### src/rtl/cdc_handshake_tx_if.sv
// Interface bundling the local valid/ready side and the far-domain req/ack
// side of the toggle-handshake transmitter.
// slave  : the transmitter itself.
// master : the environment, which drives the local word and the returned ack.
interface cdc_handshake_tx_if #(
    parameter int unsigned WIDTH = 8
);
    logic             i_valid;
    logic             o_ready;
    logic [WIDTH-1:0] i_data;
    logic             o_req;
    logic [WIDTH-1:0] o_data;
    logic             i_ack;
    logic             o_done;
    logic             o_proto_err;
    logic             o_timeout;

    modport slave (
        input  i_valid,
        input  i_data,
        input  i_ack,
        output o_ready,
        output o_req,
        output o_data,
        output o_done,
        output o_proto_err,
        output o_timeout
    );

    modport master (
        output i_valid,
        output i_data,
        output i_ack,
        input  o_ready,
        input  o_req,
        input  o_data,
        input  o_done,
        input  o_proto_err,
        input  o_timeout
    );
endinterface

### src/rtl/cdc_handshake_tx.sv
// Source-domain end of a 2-phase (toggle) req/ack clock-domain crossing.
// A word accepted on the local valid/ready side is held on o_data while o_req
// toggles; the far-domain ack is resynchronised through an ASYNC_REG chain and
// the block frees itself once the synchronised ack equals o_req.
// Optional feature: define CDC_TX_TIMEOUT_EN to enable the WAIT_ACK watchdog
// that pulses o_timeout every TIMEOUT_CYCLES+1 cycles without aborting.
module cdc_handshake_tx #(
    parameter int unsigned      WIDTH          = 8,
    parameter int unsigned      STEP           = 2,
    parameter logic [WIDTH-1:0] INIT           = '0,
    parameter int unsigned      TIMEOUT_CYCLES = 1023
) (
    input  logic                i_clk,
    input  logic                i_rst,
    cdc_handshake_tx_if.slave   bus
);

    typedef enum logic {
        IDLE,
        WAIT_ACK
    } state_t;

    state_t           state_q, state_d;
    logic             req_q, req_d;
    logic [WIDTH-1:0] data_q, data_d;
    logic             ready_q, ready_d;
    logic             done_q, done_d;
    logic             err_q, err_d;

    (* ASYNC_REG = "TRUE" *) logic [STEP-1:0] ack_s_q;
    logic ack_y;

    assign ack_y = ack_s_q[STEP-1];

    // Resynchronise the far-domain ack toggle into i_clk.
    always_ff @(posedge i_clk or posedge i_rst) begin
        if (i_rst) begin
            ack_s_q <= '0;
        end else begin
            ack_s_q <= {ack_s_q[STEP-2:0], bus.i_ack};
        end
    end

    // Handshake state and registered outputs.
    always_ff @(posedge i_clk or posedge i_rst) begin
        if (i_rst) begin
            state_q <= IDLE;
            req_q   <= 1'b0;
            data_q  <= INIT;
            ready_q <= 1'b0;
            done_q  <= 1'b0;
            err_q   <= 1'b0;
        end else begin
            state_q <= state_d;
            req_q   <= req_d;
            data_q  <= data_d;
            ready_q <= ready_d;
            done_q  <= done_d;
            err_q   <= err_d;
        end
    end

    // Next-state logic; accept is gated on the registered ready so a word
    // presented on the first cycle after reset is not captured.
    always_comb begin
        state_d = state_q;
        req_d   = req_q;
        data_d  = data_q;
        ready_d = ready_q;
        done_d  = 1'b0;
        err_d   = err_q;
        unique case (state_q)
            IDLE: begin
                ready_d = 1'b1;
                if (ack_y != req_q) begin
                    err_d = 1'b1;
                end
                if (bus.i_valid && ready_q) begin
                    data_d  = bus.i_data;
                    req_d   = ~req_q;
                    ready_d = 1'b0;
                    state_d = WAIT_ACK;
                end
            end
            WAIT_ACK: begin
                ready_d = 1'b0;
                if (ack_y == req_q) begin
                    ready_d = 1'b1;
                    done_d  = 1'b1;
                    state_d = IDLE;
                end
            end
            default: begin
                state_d = IDLE;
            end
        endcase
    end

`ifdef CDC_TX_TIMEOUT_EN
    localparam int unsigned CW = (TIMEOUT_CYCLES < 1) ? 1 : $clog2(TIMEOUT_CYCLES + 1);
    localparam logic [CW-1:0] CNT_LAST = CW'(TIMEOUT_CYCLES);

    logic [CW-1:0] cnt_q, cnt_d;
    logic          to_q, to_d;

    // Watchdog counter: zero in IDLE, so it always starts at 0 on WAIT_ACK entry.
    always_comb begin
        cnt_d = '0;
        to_d  = 1'b0;
        if (state_q == WAIT_ACK) begin
            if (cnt_q == CNT_LAST) begin
                to_d = 1'b1;
            end else begin
                cnt_d = cnt_q + 1'b1;
            end
        end
    end

    // Watchdog registers.
    always_ff @(posedge i_clk or posedge i_rst) begin
        if (i_rst) begin
            cnt_q <= '0;
            to_q  <= 1'b0;
        end else begin
            cnt_q <= cnt_d;
            to_q  <= to_d;
        end
    end

    assign bus.o_timeout = to_q;
`else
    logic unused_timeout_cfg;
    assign unused_timeout_cfg = ^TIMEOUT_CYCLES;
    assign bus.o_timeout      = 1'b0;
`endif

    assign bus.o_ready     = ready_q;
    assign bus.o_req       = req_q;
    assign bus.o_data      = data_q;
    assign bus.o_done      = done_q;
    assign bus.o_proto_err = err_q;

endmodule

### src/flat_wrapper.sv
// flat-port wrapper written by rule: the top's interface ports become plain ports
module cdc_handshake_tx_flat 
#(
    parameter int unsigned      WIDTH          = 8,
    parameter int unsigned      STEP           = 2,
    parameter logic [WIDTH-1:0] INIT           = '0,
    parameter int unsigned      TIMEOUT_CYCLES = 1023
)
  (i_clk, i_rst, bus_i_valid, bus_i_data, bus_i_ack, bus_o_ready, bus_o_req, bus_o_data, bus_o_done, bus_o_proto_err, bus_o_timeout);
  cdc_handshake_tx_if #(.WIDTH(WIDTH)) bus_i ();
  input  logic i_clk;
  input  logic i_rst;
  input wire logic [$bits(bus_i.i_valid)-1:0] bus_i_valid;
  input wire logic [$bits(bus_i.i_data)-1:0] bus_i_data;
  input wire logic [$bits(bus_i.i_ack)-1:0] bus_i_ack;
  output wire logic [$bits(bus_i.o_ready)-1:0] bus_o_ready;
  output wire logic [$bits(bus_i.o_req)-1:0] bus_o_req;
  output wire logic [$bits(bus_i.o_data)-1:0] bus_o_data;
  output wire logic [$bits(bus_i.o_done)-1:0] bus_o_done;
  output wire logic [$bits(bus_i.o_proto_err)-1:0] bus_o_proto_err;
  output wire logic [$bits(bus_i.o_timeout)-1:0] bus_o_timeout;
  assign bus_i.i_valid = bus_i_valid;
  assign bus_i.i_data = bus_i_data;
  assign bus_i.i_ack = bus_i_ack;
  assign bus_o_ready = bus_i.o_ready;
  assign bus_o_req = bus_i.o_req;
  assign bus_o_data = bus_i.o_data;
  assign bus_o_done = bus_i.o_done;
  assign bus_o_proto_err = bus_i.o_proto_err;
  assign bus_o_timeout = bus_i.o_timeout;
  cdc_handshake_tx #(.WIDTH(WIDTH), .STEP(STEP), .INIT(INIT), .TIMEOUT_CYCLES(TIMEOUT_CYCLES)) u_core (.i_clk(i_clk), .i_rst(i_rst), .bus(bus_i));
endmodule
### config.mk
export PLATFORM = asap7
export DESIGN_NAME = cdc_handshake_tx_flat
export DESIGN_NICKNAME = d
export VERILOG_FILES = /design/src/rtl/cdc_handshake_tx_if.sv /design/src/rtl/cdc_handshake_tx.sv /design/src/flat_wrapper.sv
export SDC_FILE = /design/constraint.sdc
export NUM_CORES = 1
export LEC_CHECK = 0
export ABC_AREA = 1
export BUFFER_PORTS_ARGS = -buffer_cell BUFx2_ASAP7_75t_R
export CAP_MARGIN = 5
export CORE_UTILIZATION = 50
export CORNER = TC
export DETAILED_ROUTE_END_ITERATION = 10
export PLACE_DENSITY = 0.78
export SLEW_MARGIN = 20
export SYNTH_ARGS = -nofsm -noshare
export SYNTH_HDL_FRONTEND = slang
export SYNTH_SLANG_ARGS = --single-unit
### constraint.sdc
# times in ps, capacitances in fF
create_clock -name i_clk -period 236 [get_ports i_clk]
set_input_delay 23.6 -clock i_clk [delete_from_list [all_inputs] [get_ports i_clk]]
set_output_delay 23.6 -clock i_clk [all_outputs]
set_load 2 [all_outputs]
# Word level (Yosys, flattened, before mapping)
# Index checks and enable logic that the tools add are counted.
# Widths: inputs -> output; s select.
[classes] eq_ne=2 n_mux=7 bitwise=2 reduce_logical=3
[ops] op="$mux 1" count=5
[ops] op="$pmux 1 s2" count=2
[ops] op="$reduce_and 2->1" count=2
[ops] op="$not 1->1" count=2
[ops] op="$eq 1x1->1" count=1
[ops] op="$logic_and 1x1->1" count=1
[ops] op="$ne 1x1->1" count=1
[totals] reg_bits=15 in_bits=12 word_cells=21

# Longest topological paths before layout
# Gate-level depths: netlist of run 1.
[depth] depth_word=3 ltp_mapped=3 depth_no_buf=3

# Worst setup path after synthesis of run 1
# Ideal clock, no wire load.
[synth_timing] kind="register -> register" start="register u_core.state_q" end="register u_core.ready_q (netlist: u_core.bus.o_ready)" arrival_time_ps=151.4 path_slack_ps=60.3 path_stages_with_launch=4 path_buffers=0 period_less_slack_ps=175.7 cell_sequence="DFFASRHQNx1 -> NAND2x2 -> NOR2x1 -> AOI21x1"
[synth_between] elab_chain_len=2
[synth_rtl] item="from (decl)" line_no="cdc_handshake_tx.sv:23" rtl="state_t state_q, state_d;"
[synth_rtl] item="from (signal assigned)" line_no="cdc_handshake_tx.sv:54" rtl="state_q <= state_d;"
[synth_rtl] item="$not 1->1 (no source line)"
[synth_rtl] item="$pmux 1 s2 *" line_no="cdc_handshake_tx.sv:72" rtl="unique case (state_q)"
[synth_rtl] item="net u_core.ready_d" line_no="cdc_handshake_tx.sv:26" rtl="logic ready_q, ready_d;"
[synth_rtl] item="to (signal assigned)" line_no="cdc_handshake_tx.sv:57" rtl="ready_q <= ready_d;"
[synth_rtl] item="to (decl)" line_no="cdc_handshake_tx.sv:26"
# The timed path passes the listed nets; every way through them passes the cells marked *.
# A chain may end at the register's enable or synchronous reset.

# Worst setup path after layout of run 1
[layout_timing] start="register u_core.ready_q (netlist: u_core.bus.o_ready)" end="output bus_o_ready"
[layout_rtl] item="to (decl)" line_no="flat_wrapper.sv:16" rtl="output wire logic [$bits(bus_i.o_ready)-1:0] bus_o_ready;"
# No word-level cell between the ends.

==> flow_metrics.env, run 1 <==
export IMPL_vias_per_cell=4.79
export IMPL_cts_sinks=15
export IMPL_max_cap_viol_count=0
export IMPL_ant_nets=0
export IMPL_multiInputGateArea_sq_um=3.35
export IMPL_drive_above_1_share_pct=36.4
export IMPL_synth_compound_area_share_pct=22.3
export IMPL_num_rows=16
export IMPL_hp_class="in -> async"
export IMPL_ys_async_sr_fraction_pct=100
export IMPL_peakVddDrop_mv=8.68
export IMPL_nNetsFinal=134
export IMPL_fillerInstances=117
export IMPL_cts_buffer_depth=2
export IMPL_synth_common_cells="INVx1, OAI21x1, DFFASRHQNx1"
export IMPL_synth_most_common_cell="INVx1"
export IMPL_p_per_area_nw_per_um2=23600
export IMPL_fp_dieH_microns=6.57
export IMPL_cts_root_buf="BUFx2"
export IMPL_finClkSkew_ps=3.17
export IMPL_max_freq_mhz=4700
export IMPL_ys_seq_area_share_pct=54.5
export IMPL_synth_flop_cell="DFFASRHQNx1"
export IMPL_num_vias=733
export IMPL_drtIter0Drc=4
export IMPL_yosys_area_share_simple_pct=8.24
export IMPL_cts_buffers=3
export IMPL_critPathMaxFanout=6
export IMPL_synth_distinct_cells=15
export IMPL_synth_area_per_cell_sq_um=0.147
export IMPL_period_needed_ps=213
export IMPL_insertion_delay_ps=42
export IMPL_yosysWarnings=1
export IMPL_reg2regPathDepth=3
export IMPL_die_w_microns=6.57
export IMPL_core_area_sq_um=19.6
export IMPL_start_util_pct=53.3
export IMPL_diodes=0
export IMPL_h_tree_depth=1
export IMPL_setup_viol=0
export IMPL_synth_fa_ha_area_share_pct=0
export IMPL_drtPass1Iterations=2
export IMPL_fin_crit_sh_pct=90.1
export IMPL_io_pins=25
export IMPL_cp_end_kind="output port"
export IMPL_start_kind="flop"
export IMPL_required_ps=212
export IMPL_r2r_slack_ps=47
export IMPL_area_growth_pct=39.7
export IMPL_r2r_end="u_core.bus.o_ready"
export IMPL_worstMarginPinSlew_ps=123
export IMPL_setup_slack_ps=23.3
export IMPL_portBuffers=23
export IMPL_final_cells=153
export IMPL_wl_per_cell_microns=1.10
export IMPL_critPathArrivalTime_ps=189
export IMPL_max_slew_margin_pct=61.7
export IMPL_status="completed"
export IMPL_dp_cells=139
export IMPL_synth_comb_area_leader="compound AO/OA/AOI/OAI gates"
export IMPL_place_hpwl_microns=135
export IMPL_grt_pass1_wl_microns=303
export IMPL_seq_area_sq_um=5.69
export IMPL_gp_congestion=0.478
export IMPL_path_class="reg -> out"
export IMPL_yosys_area_top_type_share_pct=54.5
export IMPL_rsz0062_at_grt="no"
export IMPL_grt_max_degree=16
export IMPL_final_max_slew_violation_count=0
export IMPL_synth_top_cell_by_area="DFFASRHQNx1"
export IMPL_route_detailed_drc=0
export IMPL_total_power_mw=0.344
export IMPL_synth_seq_cells=15
export IMPL_hold_ws_ps=5.09
export IMPL_syn_area_sq_um=10.4
export IMPL_tns_ps=0
export IMPL_grtUsageTotal_pct=5.52
export IMPL_yosys_area_share_xor_xnor_pct=1.54
export IMPL_clkTransAtPathRegs_ps=26
export IMPL_cts_tree="done"
export IMPL_synthTopCellsByArea="DFFASRHQNx1, OAI21x1, INVx1"
export IMPL_finalWirelength_microns=169
export IMPL_leakage_nw=8.62
export IMPL_rr_startpoint="u_core.state_q"
export IMPL_cts_resized_gates=0
export IMPL_grt_pass1_vias=771
export IMPL_die_area_sq_um=43.2
export IMPL_dp_slack_ps=45.4
export IMPL_netlist_instances=71
export IMPL_hold_viol_final=0
export IMPL_overflow=0
[routing by layer]
metal | global-route usage (%) | routed length, microns | vias up
M4 | 2.77 | 17 | 15
M2 | 11.4 | 62 | 387
M5 | 2.43 | 9 | 0
M3 | 10.7 | 80 | 42
M6 | 0 | 0 | 0
M7 | 0 | 0 | -
M1 | - | - | 289
[through the flow]
| stage | utilization (%) | instance area (sq um) |
|---|---|---|
| 2_1_floorplan | - | 11.1 |
| 3_3_place_gp | 69.2 | 13.6 |
| 3_5_place_dp | 69.2 | 13.6 |
| 4_1_cts | 74.4 | 14.6 |
| 5_1_grt | 74.4 | 14.6 |
| 6_report | 74.4 | 14.6 |
[cells by family (layout without fill, tap and decap cells)]
family,Yosys count,count (layout)
buffers and inverters,26,62
AO/OA/AOI/OAI,20,20
XOR/XNOR,1,1
flip-flops,15,15
other,2,16
AND/OR/NAND/NOR,7,7
[report_power, final]
group,internal [mW],switching (mW),total [mW]
Combinational,0.0667,0.102,0.169
Sequential,0.113,0.0230,0.136
Clock,0.0172,0.0225,0.0398
Total,0.197,0.148,0.344
[cells in the final DEF (no fill, tap or decap), types with 2 or more instances in the layout]
cell type | netlist | layout
NAND2x2 | 2 | 2
OAI21x1 | 18 | 18
NOR2x1 | 2 | 2
TIEHIx1 | 1 | 15
DFFASRHQNx1 | 15 | 15
AOI21x1 | 2 | 2
BUFx2 | 1 | 37
INVx1 | 23 | 23
[repair_timing]
item                                   in CTS  in global routing
setup buffers                               0                  0
endpoints found under the hold margin       9                  0
hold buffers                               10                  0
[critical path: stages, from the launching register on]
cell         delay, ps
DFFASRHQNx1        101
INVx6               20
BUFx2               25
[state kept, by name, indices dropped and copies added (netlist names)]
name and cells:
u_core.bus.o_req 1, u_core.bus.o_data 8, u_core.ack_s_q 2, u_core.state_q 1, u_core.bus.o_done 1, u_core.bus.o_ready 1
u_core.bus.o_proto_err 1
[area by class of cell]
class,instances,share of cell area (%)
multi-input combinational,28,23.0
tap,32,6.40
tie,16,4.80
clock buffer,4,2.00
sequential,15,39.0
timing repair buffer,34,17.1
inverter,24,7.70
[how the worst max path moves through the flow]
stage / startpoint / slack, ps / endpoint / depth (start not counted)
finish: u_core.bus.o_ready / 23 / bus_o_ready / 2
global route: u_core.bus.o_ready / 17 / bus_o_ready / 2
CTS: u_core.bus.o_ready / 22 / bus_o_ready / 2
detailed placement: u_core.state_q / 45 / u_core.bus.o_ready / 3
global placement: u_core.state_q / 46 / u_core.bus.o_ready / 3
floorplan: u_core.state_q / 60 / u_core.bus.o_ready / 3
(Power assumes the default switching activity.)
==> inputs of run 2 (changes only) <==
==> constraint.sdc (replaced) <==
# times in ps, capacitances in fF
create_clock -name i_clk -period 236 [get_ports i_clk]
set_input_delay 11.8 -clock i_clk [delete_from_list [all_inputs] [get_ports i_clk]]
set_output_delay 11.8 -clock i_clk [all_outputs]
set_load 2 [all_outputs]
==> run 2 against run 1 <==
- largest cell class unchanged
- cell count grew 4.6%
- clock skew shrank 0.22 ps
- cell area grew 3.5%
- largest power group unchanged
==> flow_metrics.env, run 2 (synthesized netlist as in run 1, its figures left out) <==
export IMPL_status="completed"
export IMPL_rsz0062_at_grt="no"
export IMPL_cts_buffers=3
export IMPL_dp_slack_ps=45.4
export IMPL_insertion_delay_ps=42
export IMPL_vias_per_cell=4.79
export IMPL_layout_common_cells="BUFx2, INVx1, OAI21x1"
export IMPL_clkTransAtPathRegs_ps=27
export IMPL_leakage_nw=9.10
export IMPL_stdcell_area_sq_um=15.1
export IMPL_cts_root_buf="BUFx2"
export IMPL_diodes=0
export IMPL_cts_sinks=15
export IMPL_worstMarginPinSlew_ps=125
export IMPL_nNetsFinal=141
export IMPL_placedInstanceArea_sq_um=13.6
export IMPL_setup_slack_ps=34.6
export IMPL_rr_startpoint="u_core.state_q"
export IMPL_dp_cells=139
export IMPL_max_freq_mhz=4960
export IMPL_area_growth_pct=44.6
export IMPL_p_per_area_nw_per_um2=23000
export IMPL_hold_viol_final=0
export IMPL_drtIter0Drc=9
export IMPL_io_pins=25
export IMPL_num_rows=16
export IMPL_r2r_end="u_core.bus.o_ready"
export IMPL_critPathArrivalTime_ps=190
export IMPL_place_hpwl_microns=135
export IMPL_crit_buf_inv=2
export IMPL_setup_worst_path_start="u_core.bus.o_ready"
export IMPL_gp_congestion=0.478
export IMPL_max_slew_margin_pct=60.9
export IMPL_path_class="reg -> out"
export IMPL_die_area_sq_um=43.2
export IMPL_cp_depth=2
export IMPL_drive_above_1_share_pct=39.8
export IMPL_required_ps=224
export IMPL_wl_per_cell_microns=1.19
export IMPL_overflow=0
export IMPL_cts_buffer_depth=2
export IMPL_die_w_microns=6.57
export IMPL_hold_ws_ps=0.987
export IMPL_r2r_slack_ps=46
export IMPL_finalWirelength_microns=190
export IMPL_start_util_pct=53.3
export IMPL_cp_end_kind="output port"
export IMPL_largest_reg_flops=8
export IMPL_final_common_cell="BUFx2"
export IMPL_finClkSkew_ps=2.95
export IMPL_ant_nets=0
export IMPL_cpLargestDelayFamily="flip-flops"
export IMPL_route_detailed_drc=0
export IMPL_core_area_sq_um=19.6
export IMPL_final_max_slew_violation_count=0
export IMPL_grt_pass1_vias=781
export IMPL_fp_dieH_microns=6.57
export IMPL_reg2regPathDepth=3
export IMPL_critPathMaxStageDelay_ps=101
export IMPL_tns_ps=0
export IMPL_start_kind="flop"
export IMPL_final_cells=160
export IMPL_hp_class="in -> reg"
export IMPL_setup_viol=0
export IMPL_max_cap_viol_count=0
export IMPL_portBuffers=23
export IMPL_grtUsageTotal_pct=5.73
export IMPL_drtPass1Iterations=2
export IMPL_grt_pass1_wl_microns=311
export IMPL_h_tree_depth=1
export IMPL_num_vias=766
export IMPL_peakVddDrop_mv=8.77
export IMPL_path_cells="INVx6, BUFx2"
export IMPL_critPathMaxFanout=6
export IMPL_postCtsSetupRepairBufs=0
export IMPL_crit_path_end="bus_o_ready"
export IMPL_cts_tree="done"
export IMPL_grt_max_degree=16
export IMPL_fin_crit_sh_pct=85.3
export IMPL_slowest_stage="DFFASRHQNx1"
export IMPL_period_needed_ps=201
## run 2: cell types whose count changed in the layout (fill, tap and decap cells not counted), sizes merged
cell | previous run | this run
BUF | 38 | 45
## run 2: worst min path at each step
| stage | from | to | slack, ps | cells past startpoint |
|---|---|---|---|---|
| 2_1_floorplan | bus_i_ack | u_core.ack_s_q[0] | 1 | 0 |
| 3_3_place_gp | bus_i_ack | u_core.ack_s_q[0] | 17 | 1 |
| 3_5_place_dp | bus_i_ack | u_core.ack_s_q[0] | 17 | 1 |
| 4_1_cts | bus_i_data[4] | u_core.bus.o_data[4] | 0.2 | 4 |
| 5_1_grt | bus_i_data[6] | u_core.bus.o_data[6] | 0.3 | 4 |
| 6_report | bus_i_data[6] | u_core.bus.o_data[6] | 1 | 4 |
## run 2: report_power, final
| group | internal, mW | leakage, nW | switching (mW) |
|---|---|---|---|
| registers | 0.113 | 2.63 | 0.0232 |
| clock network | 0.0173 | 0.273 | 0.0229 |
| logic | 0.0681 | 6.20 | 0.103 |
## run 2: metrics by stage
stage / power (mW) / util (%)
global placement: 0.303 / 69.2
floorplan: 0.263 / -
detailed placement: 0.306 / 69.2
CTS: 0.348 / 75.1
finish: 0.347 / 77.0
global route: 0.362 / 77.0
## run 2: worst reg2reg max path, stage by stage (launching register included)
cell,delay [ps]
DFFASRHQNx1,84
NAND2x2,49
NOR2x1,23
AOI21x1,18
## run 2: layer usage
metal  up-vias  routed length (microns)  GRT usage, %
M1         303                        -             -
M2         403                       62          11.3
M3          47                       95          10.8
M4          13                       19          2.87
M5           0                       13          3.55
M6           0                        0             0
M7           -                        0             0
## run 2: cell type report
| cell class | instances | area (sq um) |
|---|---|---|
| sequential | 15 | 5.69 |
| fill | 110 | 4.51 |
| tap | 32 | 0.933 |
| clock buffer | 4 | 0.292 |
| timing repair buffer | 41 | 3.00 |
| inverter | 24 | 1.12 |
| tie | 16 | 0.700 |
| multi-input combinational | 28 | 3.35 |
## run 2: timing repair
item | in CTS | in global routing
hold buffers | 12 | 5
hold endpoints to repair | 24 | 5
resized for setup | 0 | 0
==> inputs of run 3 (changes only) <==
Settings changed: CELL_PAD_IN_SITES_DETAIL_PLACEMENT from default to 0, CELL_PAD_IN_SITES_GLOBAL_PLACEMENT from default to 1, CORE_UTILIZATION 50 to 39, PLACE_DENSITY 0.78 to default, PLACE_DENSITY_LB_ADDON from default to 0.1.
==> run 3 against run 2 <==
- sequential cell count stayed put
- non-clock buffer count up 1
- fmax down 2.2%
- cell count is 3.1% higher
- sequential power hardly changed
- wire length is 9.5% lower
- worst setup slack worse by 4.5 ps
- total power fell by 0.41%
- critical path depth unchanged
- die area is 19% higher
- cell area rose by 1.3%
- hold slack improved by 0.40 ps
==> flow_metrics.env, run 3 (synthesized netlist as in run 1, its figures left out) <==
export IMPL_cts_root_buf="BUFx2"
export IMPL_fillerInstances=145
export IMPL_reg2regPathDepth=3
export IMPL_path_cells="INVx6, BUFx2"
export IMPL_place_hpwl_microns=136
export IMPL_multiInputGateArea_sq_um=3.35
export IMPL_postCtsSetupRepairBufs=0
export IMPL_overflow=0
export IMPL_slowest_stage="DFFASRHQNx1"
export IMPL_finalWirelength_microns=172
export IMPL_insertion_delay_ps=42
export IMPL_grt_pass1_vias=731
export IMPL_cts_hold_buf=15
export IMPL_r2r_end="u_core.bus.o_data[0]"
export IMPL_p_sw_mw=0.147
export IMPL_start_util_pct=41.9
export IMPL_worstMarginPinSlew_ps=126
export IMPL_final_max_slew_violation_count=0
export IMPL_cts_buffer_depth=2
export IMPL_num_vias=756
export IMPL_core_area_sq_um=24.9
export IMPL_critPathMaxFanout=7
export IMPL_use_m4_pct=3.23
export IMPL_tns_ps=0
export IMPL_cts_buffers=3
export IMPL_p_per_area_nw_per_um2=22600
export IMPL_num_rows=18
export IMPL_setup_viol=0
export IMPL_max_slew_margin_pct=60.5
export IMPL_grt_max_degree=16
export IMPL_fp_dieH_microns=7.17
export IMPL_grt_pass1_wl_microns=303
export IMPL_die_w_microns=7.17
export IMPL_grtUsagem2_pct=9.34
export IMPL_path_class="reg -> out"
export IMPL_leakage_nw=9.17
export IMPL_io_pins=25
export IMPL_portBuffers=23
export IMPL_ant_nets=0
export IMPL_cts_tree="done"
export IMPL_grtUsageTotal_pct=4.75
export IMPL_intPower_mw=0.199
export IMPL_cts_resized_gates=0
export IMPL_hold_viol_final=0
export IMPL_max_freq_mhz=4860
export IMPL_start_kind="flop"
export IMPL_critPathMaxStageDelay_ps=104
export IMPL_seqPwrFrac_pct=39.6
export IMPL_largest_reg_flops=8
export IMPL_final_common_cell="BUFx2"
export IMPL_clkTransAtPathRegs_ps=27
export IMPL_required_ps=224
export IMPL_peakVddDrop_mv=8.00
export IMPL_drtPass1Iterations=2
export IMPL_setup_worst_path_start="u_core.bus.o_ready"
export IMPL_r2r_slack_ps=46
export IMPL_max_cap_viol_count=0
export IMPL_seq_area_sq_um=5.69
export IMPL_busiest_layer="M2"
export IMPL_gr_usage_m3_pct=8.87
export IMPL_rsz0062_at_grt="no"
export IMPL_wl_per_cell_microns=1.04
export IMPL_critPathArrivalTime_ps=194
export IMPL_placedInstanceArea_sq_um=13.7
export IMPL_vias_per_cell=4.58
export IMPL_drive_above_1_share_pct=40.3
export IMPL_h_tree_depth=1
export IMPL_diodes=0
export IMPL_layout_common_cells="BUFx2, INVx1, OAI21x1"
export IMPL_route_detailed_drc=0
export IMPL_clkPwrFrac_pct=11.7
export IMPL_hp_class="in -> reg"
export IMPL_period_needed_ps=206
export IMPL_status="completed"
export IMPL_p_sw_share_pct=42.6
export IMPL_area_growth_pct=46.4
export IMPL_cp_end_kind="output port"
export IMPL_fin_crit_sh_pct=87.2
export IMPL_rr_startpoint="u_core.bus.o_ready"
export IMPL_drtIter0Drc=10
export IMPL_pwr_share_comb_pct=48.7
export IMPL_nNetsFinal=142
export IMPL_crit_path_end="bus_o_ready"
export IMPL_gp_congestion=0.470
export IMPL_cts_sinks=15
export IMPL_die_area_sq_um=51.5
export IMPL_finClkSkew_ps=2.92
export IMPL_stdcell_area_sq_um=15.3
==> run 3: critical path: cells and delay by family (launching register included) <==
kind,cells,cell delay [ps]
DFF,1,104
buffers and inverters,2,46
==> run 3: layer usage <==
metal	routed length, microns	vias up
M7	0	-
M6	0	0
M5	7	0
M4	19	13
M3	78	43
M2	66	395
M1	-	305
==> run 3: layout make-up <==
type                            count  area share (%)
Multi-Input combinational cell     28            21.9
Inverter                           24            7.35
Timing Repair Buffer               42            20.1
Tie cell                           16            4.58
Sequential cell                    15            37.2
Tap cell                           36            6.87
Clock buffer                        4            1.91
==> run 3: worst min-delay path by stage <==
stage / startpoint / end / slack (ps) / cells past startpoint
6_report: bus_i_data[4] / u_core.bus.o_data[4] / 1 / 4
2_1_floorplan: bus_i_ack / u_core.ack_s_q[0] / 1 / 0
3_3_place_gp: bus_i_ack / u_core.ack_s_q[0] / 17 / 1
3_5_place_dp: bus_i_ack / u_core.ack_s_q[0] / 17 / 1
4_1_cts: bus_i_data[1] / u_core.bus.o_data[1] / 0.1 / 4
5_1_grt: bus_i_data[4] / u_core.bus.o_data[4] / 0.2 / 4
==> run 3: per-stage QoR <==
step	total power, mW	hold WS (ps)	utilization (%)	setup WS (ps)	cells
finish	0.346	1.39	61.3	30.1	165
detailed placement	0.306	17.3	54.9	43.3	143
global placement	0.305	17.2	54.9	45.4	143
floorplan	0.263	1.42	-	60.3	85
CTS	0.350	0.109	60.4	28.2	162
global route	0.362	0.233	61.3	24.3	165
==> run 3: power groups by stage <==
stage / Sequential, mW / Combinational (mW) / Clock [mW]
2_1_floorplan: 0.132 / 0.131 / 0
3_3_place_gp: 0.139 / 0.166 / 0
3_5_place_dp: 0.140 / 0.166 / 0
4_1_cts: 0.137 / 0.171 / 0.0415
5_1_grt: 0.139 / 0.180 / 0.0433
6_report: 0.137 / 0.169 / 0.0404
